This run uses the IHP SG13G2 PDK with a modified .lib file. The gates' delay, capacitance and power values were changed, so the results differ from those of the original IHP SG13G2. The other PDK files (.lef, .gds, wire RC) are unchanged.

**config.mk**
```make
export PLATFORM = ihp-sg13g2
export DESIGN_NAME = divider_sequencer
export DESIGN_NICKNAME = d
export VERILOG_FILES = /design/src/rtl/divider_sequencer.sv
export SDC_FILE = /design/constraint.sdc
export NUM_CORES = 1
export LEC_CHECK = 0
export ABC_CLOCK_PERIOD_IN_PS = 1200
export BUFFER_PORTS_ARGS = -buffer_cell sg13g2_buf_4
export CAP_MARGIN = 20
export CORE_AREA = 22 22 85 88
export CTS_BUF_LIST = sg13g2_buf_8
export DETAILED_ROUTE_END_ITERATION = 10
export DIE_AREA = 0 0 107 110
export LIB_FILES = /design/modified/sg13g2_stdcell_typ_1p20V_25C.lib
export PLACE_DENSITY_LB_ADDON = 0.12
export RECOVER_POWER = 25
export SLEW_MARGIN = 40
export SYNTH_ARGS = -nofsm -noshare
export SYNTH_HDL_FRONTEND = slang
export SYNTH_SLANG_ARGS = --single-unit
```
**constraint.sdc**
```tcl
create_clock -name Clock -period 1.2 [get_ports Clock]
set_clock_uncertainty 0.05 [all_clocks]
set_input_delay 0.12 -clock Clock [delete_from_list [all_inputs] [get_ports Clock]]
set_output_delay 0.12 -clock Clock [all_outputs]
set_load 0.05 [all_outputs]
```
**src/rtl/divider_sequencer.sv**
```systemverilog
// divider_sequencer: control FSM for the 8-bit restoring bitslice divider.
// Define DIVSEQ_DIV0_CHECK_EN to abort on a zero divisor through the ERR state.
module divider_sequencer #(
    parameter int N     = 8,
    parameter int CNT_W = 3
) (
    input  logic Clock,
    input  logic Reset,
    input  logic Start,
    input  logic nBorrow,
    input  logic nZ,
    output logic Load,
    output logic DivShift,
    output logic LoadAcc,
    output logic LoadResult,
    output logic QuotientBit,
    output logic Test,
    output logic Busy,
    output logic Done,
    output logic DivByZero
);
`ifdef DIVSEQ_DIV0_CHECK_EN
    typedef enum logic [2:0] {IDLE, LOAD, ALIGN, ITER, DONE, ERR} state_t;
`else
    typedef enum logic [2:0] {IDLE, LOAD, ALIGN, ITER, DONE} state_t;
`endif
    state_t state_q, state_d;
    logic [CNT_W-1:0] cnt_q, cnt_d;
    logic ok;
    assign Test = 1'b0;
    // A quotient bit is set only when the shifted divisor fits entirely in ACC.
    assign ok = nBorrow & ~nZ;
    always_ff @(posedge Clock or posedge Reset) begin
        if (Reset) begin
            state_q <= IDLE;
            cnt_q   <= '0;
        end else begin
            state_q <= state_d;
            cnt_q   <= cnt_d;
        end
    end
    always_comb begin
        state_d     = state_q;
        cnt_d       = cnt_q;
        Load        = 1'b0;
        DivShift    = 1'b0;
        LoadAcc     = 1'b0;
        LoadResult  = 1'b0;
        QuotientBit = 1'b0;
        Busy        = 1'b0;
        Done        = 1'b0;
        DivByZero   = 1'b0;
        case (state_q)
            IDLE: state_d = Start ? LOAD : IDLE;
            LOAD: begin
                Load       = 1'b1;
                LoadAcc    = 1'b1;
                LoadResult = 1'b1;
                Busy       = 1'b1;
                state_d    = ALIGN;
            end
            ALIGN: begin
                DivShift = 1'b1;
                Busy     = 1'b1;
                cnt_d    = '0;
`ifdef DIVSEQ_DIV0_CHECK_EN
                state_d  = nZ ? ITER : ERR;
`else
                state_d  = ITER;
`endif
            end
            ITER: begin
                Busy        = 1'b1;
                DivShift    = 1'b1;
                LoadResult  = 1'b1;
                LoadAcc     = ok;
                QuotientBit = ok;
                cnt_d       = cnt_q + 1'b1;
                state_d     = (cnt_q == CNT_W'(N - 1)) ? DONE : ITER;
            end
            DONE: begin
                Done    = 1'b1;
                Busy    = 1'b1;
                state_d = IDLE;
            end
`ifdef DIVSEQ_DIV0_CHECK_EN
            ERR: begin
                Done      = 1'b1;
                DivByZero = 1'b1;
                Busy      = 1'b1;
                state_d   = IDLE;
            end
`endif
            default: state_d = IDLE;
        endcase
    end
endmodule

```
**ihp-sg13g2_excerpts/config.mk**
```make
# Excerpt of ihp-sg13g2/config.mk
# The design's config.mk overrides what is set with ?=.
export DONT_USE_CELLS += \
sg13g2_lgcp_1 \
sg13g2_sighold \
sg13g2_slgcp_1 \
sg13g2_dfrbp_2
export IO_PLACER_V ?= Metal2
export IO_PLACER_H ?= Metal3
export MIN_ROUTING_LAYER    ?= Metal2
export MAX_ROUTING_LAYER    ?= Metal5
```
**ihp-sg13g2_excerpts/tech.lef**
```lef
# Excerpt of ihp-sg13g2/lef/sg13g2_tech.lef
LAYER Metal2
  TYPE ROUTING ;
  DIRECTION VERTICAL ;
  PITCH 0.48 ;
  WIDTH 0.20 ;
END Metal2
LAYER Metal3
  TYPE ROUTING ;
  DIRECTION HORIZONTAL ;
  PITCH 0.42 ;
  WIDTH 0.20 ;
END Metal3
LAYER Metal4
  TYPE ROUTING ;
  DIRECTION VERTICAL ;
  PITCH 0.48 ;
  WIDTH 0.20 ;
END Metal4
LAYER Metal5
  TYPE ROUTING ;
  DIRECTION HORIZONTAL ;
  PITCH 0.42 ;
  WIDTH 0.20 ;
END Metal5
# Excerpt of ihp-sg13g2/lef/sg13g2_stdcell.lef
SITE CoreSite
  CLASS CORE ;
  SIZE 0.48 BY 3.78 ;
END CoreSite
```
**ihp-sg13g2_excerpts/setRC.tcl**
```tcl
# Excerpt of ihp-sg13g2/setRC.tcl
# Resistance in kohm and capacitance in pF, per um of wire. Final timing uses extracted values instead.
set_layer_rc -layer Metal2 -resistance 2.53519E-03 -capacitance 1.69121E-04
set_layer_rc -layer Metal3 -resistance 1.54329E-03 -capacitance 1.82832E-04
set_layer_rc -layer Metal4 -resistance 6.31424E-04 -capacitance 1.66454E-04
set_layer_rc -layer Metal5 -resistance 6.84051E-04 -capacitance 8.57431E-05
set_wire_rc -signal -resistance 2.07259E-03 -capacitance 1.73072E-04
set_wire_rc -clock -resistance 2.48603E-03 -capacitance 1.44812E-04
```
**ihp-sg13g2_excerpts/modified/cells.lib**
```liberty
/* Modified .lib (not the original IHP SG13G2 values) */
/* Excerpt of the modified library that the flow read. It holds, for a selection of cell families,
   the type with the most total area after synthesis (run 1). It also covers part of the worst setup
   path after layout (run 1). Delay tables are given for some arcs of that path, cut to the rows and
   columns near its slews and loads. Where several tables fit an arc's edges, the slowest sets its
   delay; tables that set no delay on this path are left out. Further tables are examples, with
   their first few index points only. Everything else is left out. */
/* /design/modified/sg13g2_stdcell_typ_1p20V_25C.lib (modified) */
library (sg13g2_stdcell_typ_1p20V_25C) {
  delay_model : table_lookup;
  capacitive_load_unit (1,pf);
  leakage_power_unit : "1pW";
  time_unit : "1ns";
  voltage_unit : "1V";
  input_threshold_pct_fall : 50;
  input_threshold_pct_rise : 50;
  nom_voltage : 1.2;
  output_threshold_pct_fall : 50;
  output_threshold_pct_rise : 50;
  slew_lower_threshold_pct_fall : 20;
  slew_lower_threshold_pct_rise : 20;
  slew_upper_threshold_pct_fall : 80;
  slew_upper_threshold_pct_rise : 80;
  power_lut_template (POWER_7x7ds1) {
    variable_1 : input_transition_time;
    variable_2 : total_output_net_capacitance;
  }
  lu_table_template (TIMING_DELAY_7x7ds1) {
    variable_1 : input_net_transition;
    variable_2 : total_output_net_capacitance;
  }
  power_lut_template (passive_POWER_7x1ds1) {
    variable_1 : input_transition_time;
  }
  cell (sg13g2_a22oi_1) {
    area : 10.8486;
    cell_leakage_power : 102.76;
    pin (Y) {
      direction : "output";
      function : "!((A1*A2)+(B1*B2))";
      timing () {
        related_pin : "A1";
        timing_sense : negative_unate;
        timing_type : combinational;
        cell_rise (TIMING_DELAY_7x7ds1) {
          index_1 ("0.0186, 0.0966, 0.174");
          index_2 ("0.001, 0.0234, 0.039");
          values ( \
            "0.0778684, 0.267192, 0.397067", \
            "0.11812, 0.315153, 0.445565", \
            "0.142057, 0.355074, 0.486652" \
          );
        }
      }
    }
    pin (A1) {
      direction : "input";
      capacitance : 0.00338293;
      rise_capacitance : 0.00335782;
      fall_capacitance : 0.00340805;
    }
    pin (A2) {
      direction : "input";
      capacitance : 0.0033743;
      rise_capacitance : 0.0034303;
      fall_capacitance : 0.00331832;
    }
    pin (B1) {
      direction : "input";
      capacitance : 0.00331128;
      rise_capacitance : 0.0034608;
      fall_capacitance : 0.00316176;
    }
    pin (B2) {
      direction : "input";
      capacitance : 0.00328678;
      rise_capacitance : 0.00335588;
      fall_capacitance : 0.00321768;
    }
  }
  cell (sg13g2_and2_1) {
    area : 9.072;
    cell_leakage_power : 185.774;
    pin (X) {
      direction : "output";
      function : "(A*B)";
      timing () {
        related_pin : "A";
        timing_sense : positive_unate;
        timing_type : combinational;
        cell_rise (TIMING_DELAY_7x7ds1) {
          index_1 ("0.0186, 0.0966, 0.174");
          index_2 ("0.001, 0.0234, 0.039");
          values ( \
            "0.0941424, 0.191816, 0.253875", \
            "0.139852, 0.238908, 0.300858", \
            "0.169848, 0.270077, 0.332348" \
          );
        }
      }
    }
    pin (A) {
      direction : "input";
      capacitance : 0.00302565;
      rise_capacitance : 0.0030278;
      fall_capacitance : 0.00302348;
    }
    pin (B) {
      direction : "input";
      capacitance : 0.00301798;
      rise_capacitance : 0.0030815;
      fall_capacitance : 0.00295446;
    }
  }
  cell (sg13g2_buf_1) {
    area : 7.2576;
    cell_leakage_power : 86.0473;
    pin (X) {
      direction : "output";
      function : "A";
    }
    pin (A) {
      direction : "input";
      capacitance : 0.00264817;
      rise_capacitance : 0.00268249;
      fall_capacitance : 0.00261384;
    }
  }
  cell (sg13g2_buf_4) {
    area : 14.5152;
    pin (X) {
      direction : "output";
      function : "A";
      timing () {
        related_pin : "A";
        timing_sense : positive_unate;
        timing_type : combinational;
        cell_rise (TIMING_DELAY_7x7ds1) {
          index_1 ("0.0186, 0.0966, 0.174");
          index_2 ("0.001, 0.0936");
          values ( \
            "0.0666109, 0.137684", \
            "0.105808, 0.177993", \
            "0.133545, 0.208054" \
          );
        }
      }
    }
    pin (A) {
      direction : "input";
      capacitance : 0.00433152;
      rise_capacitance : 0.00451526;
      fall_capacitance : 0.00414778;
    }
  }
  cell (sg13g2_dfrbpq_1) {
    area : 48.9888;
    cell_leakage_power : 525.831;
    pin (Q) {
      direction : "output";
      function : "IQ";
      timing () {
        related_pin : "CLK";
        timing_sense : non_unate;
        timing_type : rising_edge;
        cell_fall (TIMING_DELAY_7x7ds1) {
          index_1 ("0.0186, 0.0966, 0.174");
          index_2 ("0.001, 0.0234, 0.039, 0.0648");
          values ( \
            "0.178971, 0.242577, 0.282728, 0.348996", \
            "0.222597, 0.286349, 0.326659, 0.392893", \
            "0.251925, 0.315644, 0.35591, 0.422123" \
          );
        }
      }
    }
    pin (CLK) {
      direction : "input";
      capacitance : 0.00373907;
      rise_capacitance : 0.00400862;
      fall_capacitance : 0.00342459;
      internal_power () {
        rise_power (passive_POWER_7x1ds1) {
          index_1 ("0.0186, 0.0966, 0.174");
          values ( \
            "0.0182272, 0.0175898, 0.0176334" \
          );
        }
      }
    }
    pin (D) {
      direction : "input";
      capacitance : 0.00191649;
      rise_capacitance : 0.00190287;
      fall_capacitance : 0.00193012;
    }
    pin (RESET_B) {
      direction : "input";
      capacitance : 0.00686699;
      rise_capacitance : 0.0068804;
      fall_capacitance : 0.00685581;
    }
    ff (IQ,IQN) {
      clear : "RESET_B'";
      clocked_on : "CLK";
      next_state : "D";
    }
  }
  cell (sg13g2_inv_1) {
    area : 5.4432;
    cell_leakage_power : 76.8639;
    pin (Y) {
      direction : "output";
      function : "!(A)";
      timing () {
        related_pin : "A";
        timing_sense : negative_unate;
        timing_type : combinational;
        cell_rise (TIMING_DELAY_7x7ds1) {
          index_1 ("0.0186, 0.0966");
          index_2 ("0.001, 0.0234, 0.039");
          values ( \
            "0.0201534, 0.083199, 0.125574", \
            "0.0390367, 0.124831, 0.168895" \
          );
        }
      }
    }
    pin (A) {
      direction : "input";
      capacitance : 0.00309685;
      rise_capacitance : 0.00315274;
      fall_capacitance : 0.00304097;
    }
  }
  cell (sg13g2_mux2_1) {
    area : 18.144;
    cell_leakage_power : 263.583;
    pin (X) {
      direction : "output";
      function : "(!S*A0)+(S*A1)";
      timing () {
        related_pin : "A0";
        timing_sense : positive_unate;
        timing_type : combinational;
        cell_rise (TIMING_DELAY_7x7ds1) {
          index_1 ("0.0186, 0.0966, 0.174");
          index_2 ("0.001, 0.0234");
          values ( \
            "0.080873, 0.153164", \
            "0.117227, 0.189858", \
            "0.141965, 0.215511" \
          );
        }
      }
    }
    pin (A0) {
      direction : "input";
      capacitance : 0.00392058;
      rise_capacitance : 0.00398044;
      fall_capacitance : 0.00386069;
    }
    pin (A1) {
      direction : "input";
      capacitance : 0.0040673;
      rise_capacitance : 0.00412693;
      fall_capacitance : 0.00400767;
    }
    pin (S) {
      direction : "input";
      capacitance : 0.00712094;
      rise_capacitance : 0.00718619;
      fall_capacitance : 0.00705568;
    }
  }
  cell (sg13g2_nand2b_1) {
    area : 9.072;
    cell_leakage_power : 135.049;
    pin (Y) {
      direction : "output";
      function : "!(!A_N*B)";
      timing () {
        related_pin : "A_N";
        timing_sense : positive_unate;
        timing_type : combinational;
        cell_rise (TIMING_DELAY_7x7ds1) {
          index_1 ("0.0186, 0.0966, 0.174");
          index_2 ("0.001, 0.0234, 0.039");
          values ( \
            "0.0645915, 0.145778, 0.199744", \
            "0.105947, 0.187841, 0.242039", \
            "0.132029, 0.214673, 0.268785" \
          );
        }
      }
      internal_power () {
        related_pin : "B";
        rise_power (POWER_7x7ds1) {
          index_1 ("0.0186, 0.0966");
          index_2 ("0.001, 0.0234, 0.039");
          values ( \
            "0.00291302, 0.00313134, 0.00309399", \
            "0.00270675, 0.00294327, 0.00297772" \
          );
        }
      }
    }
    pin (A_N) {
      direction : "input";
      capacitance : 0.00273546;
      rise_capacitance : 0.00277196;
      fall_capacitance : 0.00269896;
    }
    pin (B) {
      direction : "input";
      capacitance : 0.00369095;
      rise_capacitance : 0.00383533;
      fall_capacitance : 0.00354659;
    }
  }
  cell (sg13g2_nor2_1) {
    area : 7.2576;
    cell_leakage_power : 78.7773;
    pin (Y) {
      direction : "output";
      function : "!(A+B)";
      internal_power () {
        related_pin : "B";
        rise_power (POWER_7x7ds1) {
          index_1 ("0.0186, 0.0966");
          index_2 ("0.001, 0.0234, 0.039");
          values ( \
            "0.00334937, 0.00397583, 0.00397959", \
            "0.00322429, 0.00359603, 0.00364929" \
          );
        }
      }
    }
    pin (A) {
      direction : "input";
      capacitance : 0.00319271;
      rise_capacitance : 0.00316279;
      fall_capacitance : 0.00322264;
    }
    pin (B) {
      direction : "input";
      capacitance : 0.00306501;
      rise_capacitance : 0.00314241;
      fall_capacitance : 0.00298761;
    }
  }
  cell (sg13g2_nor2_2) {
    area : 10.8864;
    pin (Y) {
      direction : "output";
      function : "!(A+B)";
      timing () {
        related_pin : "B";
        timing_sense : negative_unate;
        timing_type : combinational;
        cell_rise (TIMING_DELAY_7x7ds1) {
          index_1 ("0.0186, 0.0966, 0.174");
          index_2 ("0.001, 0.0234, 0.039");
          values ( \
            "0.0416216, 0.133085, 0.194267", \
            "0.0691238, 0.178544, 0.2411", \
            "0.0832756, 0.216561, 0.284649" \
          );
        }
      }
    }
    pin (A) {
      direction : "input";
      capacitance : 0.00609349;
      rise_capacitance : 0.00604548;
      fall_capacitance : 0.00614149;
    }
    pin (B) {
      direction : "input";
      capacitance : 0.00588454;
      rise_capacitance : 0.00603868;
      fall_capacitance : 0.00573039;
    }
  }
  cell (sg13g2_o21ai_1) {
    area : 9.072;
    cell_leakage_power : 106.378;
    pin (Y) {
      direction : "output";
      function : "!((A1+A2)*B1)";
      timing () {
        related_pin : "A1";
        timing_sense : negative_unate;
        timing_type : combinational;
        cell_rise (TIMING_DELAY_7x7ds1) {
          index_1 ("0.0186, 0.0966");
          index_2 ("0.001, 0.0234");
          values ( \
            "0.0882308, 0.295188", \
            "0.12586, 0.337962" \
          );
        }
      }
    }
    pin (A1) {
      direction : "input";
      capacitance : 0.00316926;
      rise_capacitance : 0.00325633;
      fall_capacitance : 0.00308218;
    }
    pin (A2) {
      direction : "input";
      capacitance : 0.00314016;
      rise_capacitance : 0.00331589;
      fall_capacitance : 0.00296444;
    }
    pin (B1) {
      direction : "input";
      capacitance : 0.00301705;
      rise_capacitance : 0.00310164;
      fall_capacitance : 0.00293246;
    }
  }
  cell (sg13g2_tielo) {
    area : 7.2576;
    cell_leakage_power : 53.7986;
    pin (L_LO) {
      direction : "output";
      function : "0";
    }
  }
  cell (sg13g2_xnor2_1) {
    area : 14.5152;
    cell_leakage_power : 132.442;
    pin (Y) {
      direction : "output";
      function : "!(A^B)";
      timing () {
        related_pin : "B";
        timing_sense : positive_unate;
        timing_type : combinational;
        when : "A";
        cell_rise (TIMING_DELAY_7x7ds1) {
          index_1 ("0.0186, 0.0966, 0.174, 0.3294");
          index_2 ("0.001, 0.0234");
          values ( \
            "0.102108, 0.202344", \
            "0.150497, 0.252993", \
            "0.182519, 0.286356", \
            "0.227749, 0.335333" \
          );
        }
      }
    }
    pin (A) {
      direction : "input";
      capacitance : 0.00702724;
      rise_capacitance : 0.00706873;
      fall_capacitance : 0.00698575;
    }
    pin (B) {
      direction : "input";
      capacitance : 0.00636039;
      rise_capacitance : 0.00638701;
      fall_capacitance : 0.00633376;
    }
  }
}
```
Results with the modified .lib:
Use of the excerpt's cells after synthesis (run 1)

Cells by type:

| cell type       | count | total area (µm²) |
|---|---|---|
| dfrbpq_1        | 6     | 293.9 |
| nor2_1          | 5     | 36.3 |
| nand2b_1        | 3     | 27.2 |
| inv_1           | 4     | 21.8 |
| a22oi_1         | 2     | 21.7 |
| and2_1          | 2     | 18.1 |
| mux2_1          | 1     | 18.1 |
| o21ai_1         | 2     | 18.1 |
| buf_1           | 2     | 14.5 |
| xnor2_1         | 1     | 14.5 |
| tielo           | 1     | 7.3 |
| other types (9) | 10    | 110.7 |
| total           | 39    | 602.3 |

Cell delays on the worst setup path of the routed design (run 1)

With extracted wires. A load is pins plus wire; the timer also models wire resistance, so a delay can differ from the table's value at that load.

Path kind: reg-to-output
Clock arrival at the launching flip-flop: 0.1138 ns

Arc by arc:

| cell type | pins     | edges        | wire delay to the input (ns) | input transition (ns) | load (pF) | arc delay (ns) |
|---|---|---|---|---|---|---|
| dfrbpq_1  | CLK to Q | rise to fall | 0.0000                       | 0.0204                | 0.0364    | 0.2767 |
| nor2_2    | B to Y   | fall to rise | 0.0003                       | 0.1353                | 0.0168    | 0.1615 |
| xnor2_1   | B to Y   | rise to rise | 0.0002                       | 0.1366                | 0.0054    | 0.1871 |
| buf_4     | A to X   | rise to rise | 0.0000                       | 0.1348                | 0.0529    | 0.1601 |

Arrival: 0.9006 ns
Data required time: 1.0300 ns
Setup slack: 0.1294 ns

Results with the modified .lib:
==> metrics.md, run 1 <==
| Metric | Value |
|---|---|
| Outcome | finished, final reports clean |
| Post-synthesis sequential area ratio | 48.8% |
| Max_slew headroom | 90.6% |
| Slew @ Worst Pin | 0.235 ns |
| Global route overflow | 0 |
| Total Routing Usage GR | 1.76% |
| F_max | 934 MHz |
| Post-synth top area share | 48.8% |
| WS Path Type | register to primary output |
| Post-CTS setup buffer count | 0 |
| Routed Antenna Nets | 0 |
| Netlist cell types | 20 |
| Initial antenna violation count | 0 |
| Non-filler cells, final | 52 |
| Vias | 301 |
| Tap Count | 0 |
| Worst hold path type | input pin to register |
| Final-report hold violation count | 0 |
| Vias per std cell | 5.79 |
| CTS Sinks | 6 |
| Root buf cell | buf_8 |
| Largest net degree at the start of global routing | 8 |
| WP buf/inv | 1 |
| CTS H-tree depth | 1 |
| Placed Cells | 49 |
| WL final | 1300 um |
| TritonCTS clock tree | done |
| Core box area | 4040 sq um |
| Die Ht | 110 um |
| Inserted Clock Buffers | 3 |
| Worst hold-check slack | 0.237 ns |
| Port Buffers | 11 |
| Mapped Area | 602 sq um |
| Site row count | 17 |
| Critical path's slowest cell | dfrbpq_1 |
| Leakage | 189 nW |
| Initial DRC count | 9 |
| Clock latency on the worst-skew pair | 0.11 ns |
| IO Pins | 14 |
| Clock period minus worst slack | 1.07 ns |
| GPL Wtd Cong | 0.464 |
| VDD IR max | 6250 uV |
| Number of remaining DRC errors | 0 |
| Max-fanout violation count | 0 |
| Register area | 294 sq um |
| Tcrit/Tclk final | 89.2% |
| Max-cap violations | 0 |
| Cell Int Power | 0.00116 W |
| Switch Pwr | 0.000416 W |
| Final Core Density | 20.8% |
| Register share of total power | 44.5% |
| Most common cell in the netlist | dfrbpq_1 |
| Post-synth top cells | dfrbpq_1, nor2_1, inv_1 |
| CP required | 1.03 ns |
| Number of synthesized register bits | 6 |
| Critical Path AT | 0.90 ns |
| CTS resizes | 0 |
| Area contributors post-synth | dfrbpq_1, nor2_1, nand2b_1 |
| Crit path max-delay family | flip-flops |
| Logic pwr share | 33.3% |
| Die area | 11800 sq um |
| Unrepaired setup endpoints after global routing | false |
| Drt pass-1 iters | 2 |
| Max incr delay on CP | 0.28 ns |
| Maximum clock insertion buffer count | 2 |
| Footprint of the multi-input gates | 270 sq um |
| Dpl hpwl | 1070 um |
| Clk pwr share | 22.2% |
| # diodes | 0 |
| Primary FF master, synth | dfrbpq_1 |
| Synth Instances | 39 |
| YS warnings | 1 |
| Initial Util | 14.9% |
| Sw Ratio | 26.3% |
| Share of layout cells above drive strength 1 | 36.5% |
| Post-DR wirelength/cell | 25.0 um |
| Finish-stage setup viols | 0 |
| P&R area growth vs syn | 39.8% |
| Pwr dens | 1880 nW/um^2 |
| Fill count | 300 |
| Clk slew on worst S/H paths | 0.02 ns |
| CP endpoint kind | primary output |
| First-pass GRT wire length | 2100 um |
| CP Max Fanout | 7 |
| Die width | 107 um |
| Syn Area/Cell | 15.4 sq um |
| Hold-fix buffers, CTS | 0 |
| Vias in the first global route | 333 |
| Setup TNS | 0 ns |
| Fin. max-slew vios | 0 |
| Largest area contributor in the netlist | dfrbpq_1 |
| NumNets Final | 59 |
| Crit-path cells | nor2_2 > xnor2_1 > buf_4 |
| Crit path launch type | register |
[worst paths after layout]
check                                startpoint  depth (start not counted)                   end  slack [ns]
setup / recovery           state_q[0]$_DFF_PP0_                          3                  Busy        0.13
hold / removal                            Start                          3  state_q[0]$_DFF_PP0_        0.24
setup reg to reg           state_q[0]$_DFF_PP0_                          3  state_q[0]$_DFF_PP0_        0.13
hold reg to reg            cnt_q[1]$_DFFE_PP0P_                          1  cnt_q[1]$_DFFE_PP0P_        0.35
max in group asynchronous                 Reset                          2  cnt_q[2]$_DFFE_PP0P_        0.60
min in group asynchronous                 Reset                          2  cnt_q[0]$_DFFE_PP0P_        0.48
[area by class of cell]
| type | instances | share of cell area, % |
|---|---|---|
| Sequential cell | 6 | 34.9 |
| Tie cell | 2 | 1.72 |
| Multi-Input combinational cell | 25 | 32.1 |
| Inverter | 5 | 3.88 |
| Timing Repair Buffer | 11 | 19.0 |
| Clock buffer | 3 | 8.41 |
[registers in the layout, summed over array words and instances, names as in the netlist]
signal	count
cnt_q	3
state_q	3
[layout by cell type, fill, tap and decap left out]
cell type      Yosys  routed
buf_4              0      10
dlygate4sd2_1      0       1
tielo              1       2
inv_4              1       1
nor3_1             2       1
nor3_2             0       1
o21ai_1            2       2
and2_1             2       2
nand2b_1           3       2
nand2_1            1       1
inv_1              4       4
nor4_2             1       1
mux2_1             1       1
nand4_1            1       1
nand2b_2           1       2
buf_8              0       3
nand3_1            1       1
a22oi_1            2       2
dfrbpq_1           6       6
xnor2_1            1       1
a21oi_1            1       1
nor2_2             0       1
nor2b_1            1       1
nor2_1             5       4
[worst register-to-register path, delay by kind of cell (launching register included)]
family / cells / stage delay, ns
simple gates: 2 / 0.36
flops: 1 / 0.30
compound gates: 1 / 0.21
[layer usage]
metal	routed length (um)	vias to the layer above	global-route usage (%)
Metal1	-	155	-
Metal2	523	146	3.59
Metal3	777	0	3.44
Metal4	0	0	0
Metal5	0	-	0
[cell families after synthesis]
group / after synthesis / share of synthesized area (%)
other cells: 1 / 1.20
buf+inv: 7 / 7.83
flops: 6 / 48.8
simple gates: 18 / 28.6
mux: 1 / 3.01
compound gates: 5 / 8.12
xor+xnor: 1 / 2.41
[power by group through the flow]
stage                     logic, W  registers, W  clock network [W]
after global routing      0.000569      0.000714           0.000371
final                     0.000527      0.000703           0.000350
after detailed placement  0.000528      0.000705                  0
after global placement    0.000535      0.000711                  0
after CTS                 0.000532      0.000702           0.000356
after floorplan           0.000355      0.000685                  0
[stage by stage]
step | power [W] | cell area [sq um] | worst slack [ns]
CTS | 0.00159 | 833 | 0.0197
finish | 0.00158 | 842 | 0.129
global route | 0.00165 | 842 | 0.0358
global placement | 0.00125 | 762 | 0.133
detailed placement | 0.00123 | 762 | 0.152
floorplan | 0.00104 | 617 | 0.0121
Power figures use the tool's default switching activity.
==> run 2: changes to the inputs <==
--- a/config.mk
+++ b/config.mk
@@ -5,6 +5,7 @@
 export SDC_FILE = /design/constraint.sdc
 export NUM_CORES = 1
 export LEC_CHECK = 0
+export ABC_AREA = 1
 export ABC_CLOCK_PERIOD_IN_PS = 1200
 export BUFFER_PORTS_ARGS = -buffer_cell sg13g2_buf_4
 export CAP_MARGIN = 20
Results with the modified .lib:
==> run 2 against run 1 <==
  * Total power down 2.8%
  * Register-to-register slack improved by 0.10 ns
  * Combinational power decreased by 6.5%
  * Critical path type unchanged
  * Critical endpoint is now QuotientBit
  * Largest power group unchanged
==> metrics.md, run 2 <==
| Metric | Value |
|---|---|
| Pwr dens | 1770 nW/um^2 (-5.5%) |
| CP Max Fanout | 5 (-2) |
| Crit path launch type | register |
| Post-DR wirelength/cell | 22.3 um (-11%) |
| Dpl hpwl | 1100 um (+3.0%) |
| Number of synthesized register bits | 6 (unchanged) |
| Tcrit/Tclk final | 91.2% (+2.0 points) |
| Reg2reg setup slack | 0.23 ns (+0.10 ns) |
| Drt pass-1 iters | 4 (+2) |
| Die area | 11800 sq um (unchanged) |
| Worst hold path type | input pin to register |
| Vias in the first global route | 318 (-4.5%) |
| Mapped Area | 610 sq um (+1.2%) |
| Die Ht | 110 um (unchanged) |
| P&R area growth vs syn | 42.0% |
| Setup TNS | 0 ns (unchanged) |
| Final-report hold violation count | 0 (unchanged) |
| Number of remaining DRC errors | 0 (unchanged) |
| Initial DRC count | 15 (+6) |
| Maximum clock insertion buffer count | 2 (unchanged) |
| Site row count | 17 (unchanged) |
| WL final | 1340 um (+2.9%) |
| Post-CTS setup buffer count | 0 (unchanged) |
| Global route overflow | 0 (unchanged) |
| Most common cell in the netlist | nand2_1 |
| # diodes | 0 (unchanged) |
| Outcome | finished, final reports clean |
| Most frequent cells in the layout | nand2_1, buf_4, dfrbpq_1, inv_1 |
| Primary FF master, synth | dfrbpq_1 |
| Clock latency on the worst-skew pair | 0.12 ns (about the same) |
| Finish-stage setup viols | 0 (unchanged) |
| Initial antenna violation count | 0 (unchanged) |
| Share of layout cells above drive strength 1 | 40.0% (+3.5 points) |
| Max_slew headroom | 91.5% (+0.90 points) |
| GPL Wtd Cong | 0.471 (+1.5%) |
| WS Path Type | register to primary output |
| Area contributors post-synth | dfrbpq_1, nand2_1, nor2_1 |
| Fill count | 290 (-3.3%) |
| Hold-fix buffers, CTS | 0 (unchanged) |
| F_max | 914 MHz (-2.1%) |
| Leakage | 188 nW (about the same) |
| Root buf cell | buf_8 |
| Routed Antenna Nets | 0 (unchanged) |
| Vias | 300 (-0.33%) |
| Footprint of the multi-input gates | 263 sq um (-2.7%) |
| Tap Count | 0 (unchanged) |
| Worst Slack Setup Final | 0.106 ns (-0.0235 ns) |
| Largest net degree at the start of global routing | 7 (-1) |
| NumNets Final | 66 (+12%) |
| Core box area | 4040 sq um (unchanged) |
| Slew @ Worst Pin | 0.213 ns (-0.0226 ns) |
| Final instance area | 865 sq um (+2.8%) |
| Syn Area/Cell | 13.5 sq um (-12%) |
| Pre-CTS setup slack | 0.226 ns (+0.0739 ns) |
| CTS H-tree depth | 1 (unchanged) |
| Clk slew on worst S/H paths | 0.02 ns (about the same) |
| CTS Sinks | 6 (unchanged) |
| Die width | 107 um (unchanged) |
| Max-fanout violation count | 0 (unchanged) |
| CP endpoint kind | primary output |
| Initial Util | 15.1% (+0.18 points) |
| Synth Instances | 45 (+15%) |
| Post-synth top area share | 48.2% (-0.59 points) |
| Total Routing Usage GR | 1.78% (+0.018 points) |
| Unrepaired setup endpoints after global routing | false |
| CP required | 1.03 ns (about the same) |
| Fin. max-slew vios | 0 (unchanged) |
| Netlist cell types | 18 (-10%) |
| Largest area contributor in the netlist | dfrbpq_1 |
| Placed cell area | 789 sq um (+3.6%) |
| Critical Path AT | 0.92 ns (+0.02 ns) |
| First-pass GRT wire length | 1990 um (-5.2%) |
| IO Pins | 14 (unchanged) |
| Port Buffers | 11 (unchanged) |
| Post-synth top cells | nand2_1, dfrbpq_1, inv_1, nor2_1, nand3_1 |
| CTS resizes | 0 (unchanged) |
| VDD IR max | 7610 uV (+22%) |
| Post-synthesis sequential area ratio | 48.2% (-0.59 points) |
| Largest regs | cnt_q (3), state_q (3) |
| Clock period minus worst slack | 1.09 ns (+0.0235 ns) |
| Register area | 296 sq um (+0.62%) |
| Inserted Clock Buffers | 3 (unchanged) |
| Vias per std cell | 5.00 (-14%) |
| Max-cap violations | 0 (unchanged) |
| TritonCTS clock tree | done |
| YS warnings | 1 (unchanged) |
[run 2: final cells by class]
class	instances	share of cell area [%]
inverter	7	5.66
sequential	6	34.2
clock buffer	3	8.18
timing repair buffer	12	19.3
multi-input combinational	29	30.4
tie	2	1.68
clock inverter	1	0.629
[run 2: worst max-delay path: stages, from the launching register on]
cell and delay, ns:
dfrbpq_1 0.30, nand2_2 0.11, nor2_2 0.10, inv_2 0.06, nor2_1 0.09, buf_4 0.14
[run 2: cell families after synthesis]
kind of cell / Yosys count / synth area share, %
AO/OA/AOI/OAI: 3 / 4.46
flip-flops: 6 / 48.2
buffers and inverters: 9 / 10.1
AND/OR/NAND/NOR: 26 / 36.0
other: 1 / 1.19
[run 2: power by group]
| part | internal (W) | switching, W |
|---|---|---|
| clock network | 0.000286 | 0.0000772 |
| logic | 0.000221 | 0.000272 |
| registers | 0.000623 | 0.0000552 |
[run 2: metrics by stage]
step / total power (W) / cells / utilization [%] / hold WS, ns
2_1_floorplan: 0.00100 / 46 / - / 0.215
3_3_place_gp: 0.00120 / 56 / 19.5 / 0.316
3_5_place_dp: 0.00118 / 56 / 19.5 / 0.287
4_1_cts: 0.00155 / 60 / 21.4 / 0.180
5_1_grt: 0.00160 / 60 / 21.4 / 0.188
6_report: 0.00154 / 60 / 21.4 / 0.187
[run 2: final timing paths]
| check | startpoint | endpoint | depth (start not counted) |
|---|---|---|---|
| worst max-delay path | state_q[1]$_DFF_PP0_ | QuotientBit | 5 |
| worst max register to register | state_q[1]$_DFF_PP0_ | state_q[0]$_DFF_PP0_ | 5 |
| worst min register to register | cnt_q[2]$_DFFE_PP0P_ | cnt_q[2]$_DFFE_PP0P_ | 2 |
| min in group asynchronous | Reset | state_q[0]$_DFF_PP0_ | 2 |
| worst min-delay path | Start | state_q[0]$_DFF_PP0_ | 3 |
| max in group asynchronous | Reset | cnt_q[0]$_DFFE_PP0P_ | 2 |
[run 2: layer usage]
metal   wire length, um  vias up  global-route usage [%]  share of wire (%)
Metal1                -      167                       -                  -
Metal2              594      131                    4.41                 44
Metal3              739        2                    2.87                 55
Metal4                4        0                       0               0.30
Metal5                0        -                       0                  0
==> run 3: changes to the inputs <==
--- a/config.mk
+++ b/config.mk
@@ -10,7 +10,7 @@
 export BUFFER_PORTS_ARGS = -buffer_cell sg13g2_buf_4
 export CAP_MARGIN = 20
 export CORE_AREA = 22 22 85 88
-export CTS_BUF_LIST = sg13g2_buf_8
+export CTS_BUF_LIST = sg13g2_buf_4 sg13g2_buf_8
 export DETAILED_ROUTE_END_ITERATION = 10
 export DIE_AREA = 0 0 107 110
 export LIB_FILES = /design/modified/sg13g2_stdcell_typ_1p20V_25C.lib
Results with the modified .lib:
==> run 3 against run 2 <==
  * Sequential share of layout area increased by 1.2 points
  * Flip-flop and latch count unchanged
  * Cell area decreased by 2.9%
  * Global-route usage about the same
  * Non-clock buffer count unchanged
  * Largest power group unchanged
  * Highest routed layer unchanged
==> metrics.md, run 3 (synthesis gave the netlist of run 2 again) <==
| Metric | Value |
|---|---|
| Clock period minus worst slack | 1.07 ns (-0.0221 ns) |
| Hold-fix buffers, CTS | 0 (unchanged) |
| Share of layout cells above drive strength 1 | 41.7% (+1.7 points) |
| CP Max Fanout | 5 (unchanged) |
| CTS H-tree depth | 1 (unchanged) |
| CTS resizes | 0 (unchanged) |
| Hold_sp | Start |
| Worst Slack Setup Final | 0.128 ns (+0.0221 ns) |
| Final Core Density | 20.8% (-0.63 points) |
| Unrepaired setup endpoints after global routing | false |
| Fill count | 292 (+0.69%) |
| Vias in the first global route | 317 (-0.31%) |
| CTS Sinks | 6 (unchanged) |
| Tap Count | 0 (unchanged) |
| Wire length on Metal2 | 609 um (+2.5%) |
| NumNets Final | 66 (unchanged) |
| Global route overflow | 0 (unchanged) |
| Outcome | finished, final reports clean |
| Inserted Clock Buffers | 3 (unchanged) |
| Largest net degree at the start of global routing | 7 (unchanged) |
| Initial DRC count | 6 (-9) |
| Vias | 288 (-4.0%) |
| Initial Util | 15.1% (unchanged) |
| # diodes | 0 (unchanged) |
| Max-fanout violation count | 0 (unchanged) |
| Setup TNS | 0 ns (unchanged) |
| Post-DR wirelength/cell | 22.3 um (unchanged) |
| Tcrit/Tclk final | 89.3% (-1.8 points) |
| Drt pass-1 iters | 4 (unchanged) |
| Die area | 11800 sq um (unchanged) |
| Reg2reg setup slack | 0.23 ns (about the same) |
| Most common cell after layout, fill and taps aside | buf_4 |
| Max_slew headroom | 91.5% (about the same) |
| WHS Endpoint | state_q[0]$_DFF_PP0_ |
| Number of remaining DRC errors | 0 (unchanged) |
| Pre-CTS setup slack | 0.226 ns (unchanged) |
| Fin. max-slew vios | 0 (unchanged) |
| Worst hold path type | input pin to register |
| WL final | 1340 um (unchanged) |
| Pwr dens | 1640 nW/um^2 (-7.5%) |
| Metal4 WL | 4 um (unchanged) |
| Max-cap violations | 0 (unchanged) |
| Launching point of the worst reg2reg path | cnt_q[0]$_DFFE_PP0P_ |
| Hold Path Depth | 3 (unchanged) |
| Register area | 298 sq um (+0.61%) |
| Routed Antenna Nets | 0 (unchanged) |
| WL Metal3 | 725 um (-1.9%) |
| F_max | 933 MHz (+2.1%) |
| GPL Wtd Cong | 0.471 (unchanged) |
| Die Ht | 110 um (unchanged) |
| Total power | 0.00138 W (-10%) |
| Placed Cells | 56 (unchanged) |
| WS Path Type | register to primary output |
| Total Routing Usage GR | 1.79% (+0.0090 points) |
| CP endpoint kind | primary output |
| Reg-to-reg endpoint | state_q[0]$_DFF_PP0_ |
| CP required | 1.03 ns (about the same) |
| IO Pins | 14 (unchanged) |
| Dpl hpwl | 1100 um (unchanged) |
| Post-CTS setup buffer count | 0 (unchanged) |
| Clk slew on worst S/H paths | 0.03 ns (about the same) |
| Cells on worst reg2reg path | 5 (unchanged) |
| Finish-stage setup viols | 0 (unchanged) |
| Crit path launch type | register |
| Leakage | 189 nW (+0.37%) |
| Site row count | 17 (unchanged) |
| P&R area growth vs syn | 37.8% |
| Maximum clock insertion buffer count | 2 (unchanged) |
| Clock latency on the worst-skew pair | 0.15 ns (+0.03 ns) |
| VDD IR max | 6060 uV (-20%) |
| First-pass GRT wire length | 1990 um (+0.35%) |
| Die width | 107 um (unchanged) |
| Vias per std cell | 4.80 (-4.0%) |
| Largest regs | cnt_q (3), state_q (3) |
| Most frequent cells in the layout | buf_4, nand2_1, inv_1, dfrbpq_1 |
| Footprint of the multi-input gates | 263 sq um (unchanged) |
| TritonCTS clock tree | done |
| Final-report hold violation count | 0 (unchanged) |
| Port Buffers | 11 (unchanged) |
| Core box area | 4040 sq um (unchanged) |
| Non-filler cells, final | 60 (unchanged) |
| Root buf cell | buf_4 |
| Critical Path AT | 0.90 ns (-0.02 ns) |
| Slew @ Worst Pin | 0.214 ns (+0.000988 ns) |
| Initial antenna violation count | 0 (unchanged) |
[run 3: cell types whose count changed in the layout (fill, tap and decap cells not counted)]
cell | before | now
buf_8 | 3 | 0
dfrbpq_1 | 5 | 4
dfrbpq_2 | 1 | 2
buf_4 | 10 | 13
[run 3: final cells by class]
class	instances	area share [%]
Inverter	7	5.83
Sequential cell	6	35.4
Timing Repair Buffer	12	19.9
Multi-Input combinational cell	29	31.3
Clock buffer	3	5.18
Clock inverter	1	0.648
Tie cell	2	1.73
[run 3: metrics by stage]
| step | area (sq um) | hold slack (ns) |
|---|---|---|
| 2_1_floorplan | 637 | 0.215 |
| 5_1_grt | 840 | 0.145 |
| 3_5_place_dp | 789 | 0.287 |
| 4_1_cts | 838 | 0.140 |
| 3_3_place_gp | 789 | 0.316 |
| 6_report | 840 | 0.148 |
[run 3: critical path, cell delays in order (launching register included)]
cell and delay [ns]:
dfrbpq_2 0.26, nand2_2 0.09, nor2_2 0.10, inv_2 0.05, nor2_1 0.09, buf_4 0.14
[run 3: power by group]
group          internal [W]  total [W]  switching [W]
Sequential         0.000626   0.000681      0.0000548
Combinational      0.000222   0.000493       0.000271
Clock              0.000144   0.000205      0.0000609
Total              0.000992    0.00138       0.000387
[run 3: layer usage]
layer   global-route usage (%)  part of all wire (%)
Metal2                    4.45                    45
Metal3                    2.87                    54
Metal4                       0                  0.30
Metal5                       0                     0
[run 3: worst max path at each step]
stage,startpoint,endpoint,slack [ns],depth (start not counted)
finish,state_q[1]$_DFF_PP0_,QuotientBit,0.13,5
floorplan,state_q[0]$_DFF_PP0_,state_q[1]$_DFF_PP0_,-0.05,6
global placement,state_q[1]$_DFF_PP0_,state_q[0]$_DFF_PP0_,0.20,5
detailed placement,state_q[1]$_DFF_PP0_,QuotientBit,0.23,5
global route,state_q[1]$_DFF_PP0_,QuotientBit,0.05,5
CTS,state_q[1]$_DFF_PP0_,QuotientBit,0.04,5
